**config.mk**
```make
export PLATFORM = asap7
export DESIGN_NAME = timer_counter
export DESIGN_NICKNAME = d
export VERILOG_FILES = /design/src/rtl/timer_pkg.sv /design/src/rtl/timer_counter.sv
export SDC_FILE = /design/constraint.sdc
export NUM_CORES = 1
export LEC_CHECK = 0
export BUFFER_PORTS_ARGS = -buffer_cell BUFx2_ASAP7_75t_R
export CORE_ASPECT_RATIO = 1.5
export CORE_MARGIN = 1
export CORE_UTILIZATION = 55
export CORNER = BC
export CTS_BUF_LIST = BUFx16f_ASAP7_75t_R
export DETAILED_ROUTE_END_ITERATION = 12
export PLACE_DENSITY = 0.8
export SLEW_MARGIN = 25
export SYNTH_ARGS = -nofsm -noshare
export SYNTH_HDL_FRONTEND = slang
export SYNTH_SLANG_ARGS = --single-unit
export TNS_END_PERCENT = 1
```
**constraint.sdc**
```tcl
# times in ps, capacitances in fF
create_clock -name clk -period 450 [get_ports clk]
set_input_delay 90 -clock clk [delete_from_list [all_inputs] [get_ports clk]]
set_output_delay 90 -clock clk [all_outputs]
set_load 1 [all_outputs]
```
**src/rtl/timer_pkg.sv**
```systemverilog
// Shared definitions for the memory-mapped countdown timer.
// Latency: n/a (constants and types only).
// Backpressure: n/a.
package timer_pkg;

    // Word offsets decoded from Addr[3:2]
    localparam logic [1:0] ADDR_CTRL   = 2'b00;
    localparam logic [1:0] ADDR_PRESET = 2'b01;
    localparam logic [1:0] ADDR_COUNT  = 2'b10;

    // CTRL register bit positions
    localparam int EN_BIT   = 0;
    localparam int MODE_LSB = 1;
    localparam int MODE_MSB = 2;
    localparam int IM_BIT   = 3;

    // Only 2'b01 selects periodic; every other MODE value behaves as one-shot
    localparam logic [1:0] MODE_PERIODIC = 2'b01;

    typedef enum logic [1:0] {
        IDLE = 2'd0,
        LOAD = 2'd1,
        CNT  = 2'd2,
        INT  = 2'd3
    } state_t;

endpackage

```
**src/rtl/timer_counter.sv**
```systemverilog
// Countdown timer with CTRL/PRESET/COUNT registers and a maskable expiry interrupt (one-shot level or periodic pulse).
// Latency: writes visible on reads from the write edge; IRQ rises PRESET+3 edges after the edge that sets EN.
// Backpressure: none; the bus bridge may access every cycle, reads are combinational.
//
// Ports:
//   clk    - single clock, rising edge
//   reset  - synchronous, active-low
//   Addr   - word address [31:2]; only [3:2] decoded
//   WE     - device-qualified write enable
//   Din    - write data
//   Dout   - combinational read data for Addr
//   IRQ    - interrupt request (CTRL.IM & pending)
module timer_counter
    import timer_pkg::*;
#(
    parameter int CNT_W  = 32,
    parameter int CTRL_W = 4
) (
    input  logic         clk,
    input  logic         reset,
    input  logic [31:2]  Addr,
    input  logic         WE,
    input  logic [31:0]  Din,
    output logic [31:0]  Dout,
    output logic         IRQ
);

    localparam logic [CNT_W-1:0] CNT_ONE = CNT_W'(1);

    logic [CTRL_W-1:0] ctrl,    ctrl_nxt;
    logic [CNT_W-1:0]  preset,  preset_nxt;
    logic [CNT_W-1:0]  count,   count_nxt;
    logic              pending, pending_nxt;
    state_t            state,   state_nxt;

    logic              wr_ctrl;
    logic              wr_preset;
    logic              en;
    logic              periodic;
    logic              pend_set;
    logic              pend_clr;
    logic              en_clr;

    // Upper address bits are decoded by the bridge, not here
    logic              unused_addr;
    assign unused_addr = ^Addr[31:4];

    assign wr_ctrl   = WE && (Addr[3:2] == ADDR_CTRL);
    assign wr_preset = WE && (Addr[3:2] == ADDR_PRESET);
    assign en        = ctrl[EN_BIT];
    assign periodic  = (ctrl[MODE_MSB:MODE_LSB] == MODE_PERIODIC);

    // FSM next state and counter update, driven by the CTRL value held before this edge
    always_comb begin
        state_nxt = state;
        count_nxt = count;
        pend_set  = 1'b0;
        pend_clr  = 1'b0;
        en_clr    = 1'b0;
        case (state)
            IDLE: begin
                if (en) state_nxt = LOAD;
            end
            LOAD: begin
                count_nxt = preset;
                state_nxt = CNT;
            end
            CNT: begin
                if (!en) begin
                    state_nxt = IDLE;
                end else if (count == '0) begin
                    state_nxt = INT;
                    pend_set  = 1'b1;
                end else begin
                    count_nxt = count - CNT_ONE;
                end
            end
            INT: begin
                if (periodic) begin
                    state_nxt = LOAD;
                    pend_clr  = 1'b1;
                end else begin
                    en_clr    = 1'b1;
                    state_nxt = IDLE;
                end
            end
            default: state_nxt = IDLE;
        endcase
    end

    // Register file: a software CTRL write overrides the FSM's EN clear
    // and its pending set/clear in the same cycle.
    always_comb begin
        ctrl_nxt    = ctrl;
        preset_nxt  = preset;
        pending_nxt = pending;

        if (wr_ctrl) begin
            ctrl_nxt = Din[CTRL_W-1:0];
        end else if (en_clr) begin
            ctrl_nxt         = ctrl;
            ctrl_nxt[EN_BIT] = 1'b0;
        end

        if (wr_preset) preset_nxt = Din[CNT_W-1:0];

        if (wr_ctrl)       pending_nxt = 1'b0;
        else if (pend_set) pending_nxt = 1'b1;
        else if (pend_clr) pending_nxt = 1'b0;
    end

    always_ff @(posedge clk) begin
        if (!reset) begin
            ctrl    <= '0;
            preset  <= '0;
            count   <= '0;
            pending <= 1'b0;
            state   <= IDLE;
        end else begin
            ctrl    <= ctrl_nxt;
            preset  <= preset_nxt;
            count   <= count_nxt;
            pending <= pending_nxt;
            state   <= state_nxt;
        end
    end

    // Read mux; narrower registers are zero-extended, offset 11 reads 0
    always_comb begin
        Dout = '0;
        case (Addr[3:2])
            ADDR_CTRL:   Dout[CTRL_W-1:0] = ctrl;
            ADDR_PRESET: Dout[CNT_W-1:0]  = preset;
            ADDR_COUNT:  Dout[CNT_W-1:0]  = count;
            default:     Dout = '0;
        endcase
    end

    assign IRQ = ctrl[IM_BIT] & pending;

endmodule

```
==> qor.yml, run 1 <==
area_growth_pct: 11.0
drt-wirelength-per-cell_um: 2.24
numCtsBuffers: 9
gp_congestion: 0.583
syn_area_per_cell_um2: 0.124
hold_depth: 2
drt_wl_total_mm: 1.52
post_cts_resized: 0
dp_hpwl_mm: 1.05
ant_nets: 0
die_area_um2: 172
drt_iter0_markers: 170
rows: 49
crit_fanout: 22
slew_headroom_pct: 34.2
ctsHoldBuffers: 0
synth.top_cells.by_area: "DFFHQNx1 (31%), OAI22x1 (7.6%), OA211x2 (6.9%), NAND2x1 (6.1%), BUFx2 (4.3%)"
tns_ps: 0
worstPathArrival_ps: 354
avgViaCountPerCell: 8.09
hold_violations: 0
cellPowerDensity_nw_per_um2: 8390
critPathRequiredTime_ps: 482
grt_first_pass_wirelength_mm: 2.40
ir_drop_mv: 3.31
postCtsSetupRepairBufs: 0
ys_seq_area_share_pct: 30.7
die_h_um: 15.6
use_m4_pct: 2.71
layout_setup_ws_ps: 129
yosys.area.top_type: "DFFHQNx1"
synth_cell_type_count: 35
yosys_warnings: 1
insertion_delay_ps: 38
grt_usage_pct: 10.5
core_um2: 119
cts.clk_slew.worst_paths_ps: 9
drive_gt1_share_pct: 31.1
maxSlewViolCount: 0
firstDrtPassIters: 4
synthCells: 542
maxCapViolations: 0
grt-ovfl-total: 0
num_antenna_cells: 0
root_buffer: "BUFx16f"
grt_start_max_net_pins: 65
htree_levels: 3
die_w_um: 11.0
hold_class: "flip-flop to flip-flop"
rsz0062_at_grt: "false"
synth-seq-cells: 71
cellLeakagePower_uw: 0.0472
period_needed_ps: 321
path_class: "flip-flop to flip-flop"
boundaryPins: 98
fmax_mhz: 3110
setup_viol: 0
use_m3_pct: 23.1
groute.layer.m2.usage_pct: 21.5
worst_pin_slew_ps: 211
synth_nets: 607
crit_path_start_kind: "flip-flop"
grt_pass1_vias: 5053
end_kind: "flip-flop"
drcViolationCount: 0
r2r_slack_ps: 129
fin_total_pwr_uw: 627
busiest_layer: "M3"
cts_buffer_depth: 2
pre_cts_slack_ps: 134
ff2ff_path_depth: 5
initial_core_util_pct: 56.8
cts_tree: "done"
clock_sinks: 71
final_nets: 639
clock-skew-final_ps: 3.29
synth_top_area_share_pct: 30.7
synth_area_um2: 67.4
status: "finished clean"
portBuffers: 69
num_vias: 5474
min_period_over_period_pct: 71.4
-- cell type report --
cell class | count | area (um^2)
multi-input cells | 370 | 40.3
fillers | 661 | 43.8
clock buffers | 9 | 2.89
clock inverters | 7 | 0.481
flip-flops and latches | 71 | 20.7
repair buffers | 75 | 5.55
well taps | 98 | 2.86
inverters | 47 | 2.06
-- stage by stage --
step,utilization (%),hold WS (ps),instance area [um^2],std cells
2_1_floorplan,-,46.0,67.4,542
6_report,63.1,49.9,74.8,677
3_5_place_dp,60.2,48.3,71.4,661
4_1_cts,63.1,49.3,74.8,677
5_1_grt,63.1,51.5,74.8,677
3_3_place_gp,60.2,48.0,71.4,661
-- kinds of logic (layout without fill, tap and decap cells) --
logic type / Yosys count / count (layout) / synth area share [%]
flops: 71 / 71 / 30.7
simple gates: 204 / 204 / 28.5
buf+inv: 101 / 138 / 9.58
compound gates: 166 / 166 / 31.2
-- state kept, by name (all words and copies together) (netlist names) --
name and flops:
preset 32, pending 1, state 2, ctrl 4
count 32
-- synth_stat cells --
cell       n
DFFHQNx1  71
INVx1     47
NAND2x1   47
BUFx2     40
OA211x2   40
OAI22x1   35
AND3x1    33
NOR2x1    27
AND4x1    26
OR3x1     26
AO32x1    22
AND2x2    17
AO21x1    16
OA21x2    16
AOI21x1   14
AND5x1    11
BUFx3      9
AOI211x1   5
AO221x1    4
AO32x2     4
BUFx6f     4
NAND3x1    4
OR4x1      4
AND4x2     3
AOI221x1   3
AO31x2     2
OA31x2     2
OR2x2      2
OR5x1      2
AND3x4     1
AO211x2    1
AOI22x1    1
BUFx4f     1
NOR3x1     1
OA22x2     1
-- layout by cell type, fill, tap and decap left out, drive strengths merged --
cell    synthesis  final
NAND2          47     47
OR5             2      2
AND5           11     11
AOI211          5      5
OA31            2      2
AOI21          14     14
AO221           4      4
AO211           1      1
OAI22          35     35
NOR3            1      1
INV            47     54
AND3           34     34
AO21           16     16
AO32           26     26
OR2             2      2
AO31            2      2
AND2           17     17
DFFHQN         71     71
BUF            54     84
OR3            26     26
AND4           29     29
AOI22           1      1
AOI221          3      3
OR4             4      4
OA22            1      1
NAND3           4      4
OA211          40     40
NOR2           27     27
OA21           16     16
-- routing by layer --
layer | wire, um | vias up
M6 | 0 | 0
M1 | - | 2081
M7 | 0 | -
M2 | 493 | 2920
M5 | 65 | 0
M4 | 144 | 68
M3 | 813 | 405
-- final timing paths --
check | from | end
worst max-delay path | count[0]$_SDFFE_PN0P_ | count[4]$_SDFFE_PN0P_
worst min-delay path | pending$_SDFFE_PP0P_ | pending$_SDFFE_PP0P_
worst max register to register | count[0]$_SDFFE_PN0P_ | count[4]$_SDFFE_PN0P_
worst min register to register | pending$_SDFFE_PP0P_ | pending$_SDFFE_PP0P_
-- report_power, final --
group          total [uW]  internal (uW)  switching [uW]
Clock                 300            188             112
Combinational        69.8           32.2            37.6
Sequential            257            249            8.70
Total                 627            469             159
-- critical path, stage by stage, from the launching register on --
cell and delay, ps:
DFFHQNx1 56, AND4x1 71, NAND3x1 25, OR5x1 66, AND2x2 50, AO32x2 38
No activity file was read; power rests on OpenSTA's default activity.
==> run 2, diff against run 1 <==
Clock period 450 ps to 300 ps, I/O delays scaled along.
==> qor.yml, run 2 (same netlist as run 1, synthesis figures left out) <==
rr_endpoint: "count[21]$_SDFFE_PN0P_"  # was count[4]$_SDFFE_PN0P_
status: "finished clean"  # unchanged
setup_viol: 0  # unchanged
boundaryPins: 98  # unchanged
mostFrequentLayoutCell: "DFFHQNx1"  # unchanged
tns_ps: 0  # unchanged
grt_pass1_vias: 5230  # was 5,053
path_class: "flip-flop to flip-flop"  # unchanged
avgViaCountPerCell: 7.95  # was 8.09
postCtsSetupRepairBufs: 0  # unchanged
rows: 49  # unchanged
grt_start_max_net_pins: 83  # was 65
die_h_um: 15.6  # unchanged
ff2ff_path_depth: 6  # was 5
critPathRequiredTime_ps: 325  # was 482 ps
ir_drop_mv: 5.15  # was 3.31 mV
firstDrtPassIters: 4  # unchanged
final_cell_mix: "DFFHQNx1 (71), BUFx2 (69), INVx1 (47), NAND2x1 (47), OA211x2 (40)"  # was DFFHQNx1 (71), BUFx2 (69), INVx1 (48)
min_period_over_period_pct: 85.5  # was 71.4%
hold_depth: 2  # unchanged
portBuffers: 69  # unchanged
initial_core_util_pct: 56.8  # unchanged
cts_tree: "done"  # unchanged
crit_path_start_kind: "flip-flop"  # unchanged
num_vias: 5475  # was 5,474
drive_gt1_share_pct: 32.7  # was 31.1%
cts_buffer_depth: 2  # unchanged
worstPathArrival_ps: 282  # was 354 ps
maxSlewViolCount: 0  # unchanged
root_buffer: "BUFx16f"  # unchanged
final_cells: 689  # was 677
drt_wl_total_mm: 1.53  # was 1.52 mm
insertion_delay_ps: 38  # about the same
end_kind: "flip-flop"  # unchanged
fin_util_pct: 64.3  # was 63.1%
hp-start: "Din[31]"  # was pending$_SDFFE_PP0P_
maxCapViolations: 0  # unchanged
hold_violations: 0  # unchanged
path_buf_inv: 1  # was 0
crit_fanout: 20  # was 22
grt-ovfl-total: 0  # unchanged
hold_class: "input pin to flip-flop"  # was flip-flop to flip-flop
clock_sinks: 71  # unchanged
cp_top_family: "simple AND/OR/NAND/NOR gates"  # unchanged
grt_usage_pct: 10.9  # was 10.5%
crit_top_cell: "AND4x2"
core_um2: 119  # unchanged
slowest_delay_ps: 53  # was 71 ps
cellPowerDensity_nw_per_um2: 12600  # was 8390 nW/um^2
ctsHoldBuffers: 0  # unchanged
clock-skew-final_ps: 3.63  # was 3.29 ps
final_cell_area_um2: 76.3  # was 74.8 um^2
gp_congestion: 0.596  # was 0.583
period_needed_ps: 257  # was 321 ps
post_cts_resized: 0  # unchanged
grt_first_pass_wirelength_mm: 2.45  # was 2.40 mm
slew_headroom_pct: 57.5  # was 34.2%
r2r_slack_ps: 43  # was 129 ps
ant_nets: 0  # unchanged
cellLeakagePower_uw: 0.0496  # was 0.0472 uW
worst_pin_slew_ps: 136  # was 211 ps
die_w_um: 11.0  # unchanged
drcViolationCount: 0  # unchanged
r2r_start: "count[13]$_SDFFE_PN0P_"  # was count[0]$_SDFFE_PN0P_
critPathSlowestCell: "AND4x2"  # was AND4x1
num_antenna_cells: 0  # unchanged
drt_iter0_markers: 208  # was 170
area_growth_pct: 13.2  # was 11.0%
fmax_mhz: 3900  # was 3110 MHz
drt-wirelength-per-cell_um: 2.22  # was 2.24 um
path_cells: "AND4x2 > AND4x2 > AND4x2 > BUFx3 > OR3x1 > AO32x1"  # was AND4x1 > NAND3x1 > OR5x1 > AND2x2 > AO32x2
die_area_um2: 172  # unchanged
rsz0062_at_grt: "false"  # unchanged
whs_endpoint: "preset[31]$_SDFFE_PN0P_"  # was pending$_SDFFE_PP0P_
cts.clk_slew.worst_paths_ps: 9  # about the same
htree_levels: 3  # unchanged
dp_hpwl_mm: 1.09  # was 1.05 mm
final_nets: 653  # was 639
reg.largest.list: "count: 32 flops, preset: 32 flops, ctrl: 4 flops"  # unchanged
numCtsBuffers: 9  # unchanged
place_inst: 675  # was 661
placed_area_um2: 72.8  # was 71.4 um^2
-- run 2: layout make-up --
| type | count | area (um^2) |
|---|---|---|
| Clock buffer | 10 | 3.21 |
| Clock inverter | 4 | 0.248 |
| Fill cell | 646 | 42.3 |
| Inverter | 47 | 2.06 |
| Multi-Input combinational cell | 370 | 40.3 |
| Sequential cell | 71 | 20.7 |
| Tap cell | 98 | 2.86 |
| Timing Repair Buffer | 89 | 6.95 |
-- run 2: metal layers --
layer  vias to the layer above  track usage, %  wire length (um)
M7                           -               0                 0
M6                           0               0                 0
M5                           0            3.19                52
M4                          70            2.69               125
M3                         348            24.9               854
M2                        2950            21.3               494
M1                        2107               -                 -
-- run 2: worst max-delay path by stage --
stage	from	to	slack, ps	cells past startpoint
2_1_floorplan	Addr[2]	Dout[11]	63	5
3_3_place_gp	count[13]$_SDFFE_PN0P_	count[24]$_SDFFE_PN0P_	49	6
3_5_place_dp	count[11]$_SDFFE_PN0P_	count[27]$_SDFFE_PN0P_	47	6
4_1_cts	count[5]$_SDFFE_PN0P_	count[21]$_SDFFE_PN0P_	47	6
5_1_grt	count[13]$_SDFFE_PN0P_	count[21]$_SDFFE_PN0P_	40	6
6_report	count[13]$_SDFFE_PN0P_	count[21]$_SDFFE_PN0P_	43	6
-- run 2: report_power, final --
group          leakage (uW)  switching [uW]  total [uW]  internal, uW
clock network       0.00341             162         468           306
registers            0.0117            13.0         386           373
logic                0.0345            56.7         105          48.5
total                0.0496             232         960           728
-- run 2: per-stage QoR --
stage / hold slack (ps) / worst slack [ps] / total power [uW]
6_report: 42.5 / 43.4 / 960
5_1_grt: 40.7 / 39.8 / 975
4_1_cts: 41.0 / 47.0 / 960
3_5_place_dp: 49.0 / 46.9 / 499
3_3_place_gp: 47.7 / 48.5 / 498
2_1_floorplan: 46.0 / 62.8 / 478
-- run 2: worst register-to-register path, stage by stage, from the launching register on --
cell	delay, ps
DFFHQNx1	52
AND4x2	42
AND4x2	38
AND4x2	54
BUFx3	27
OR3x1	13
AO32x1	18
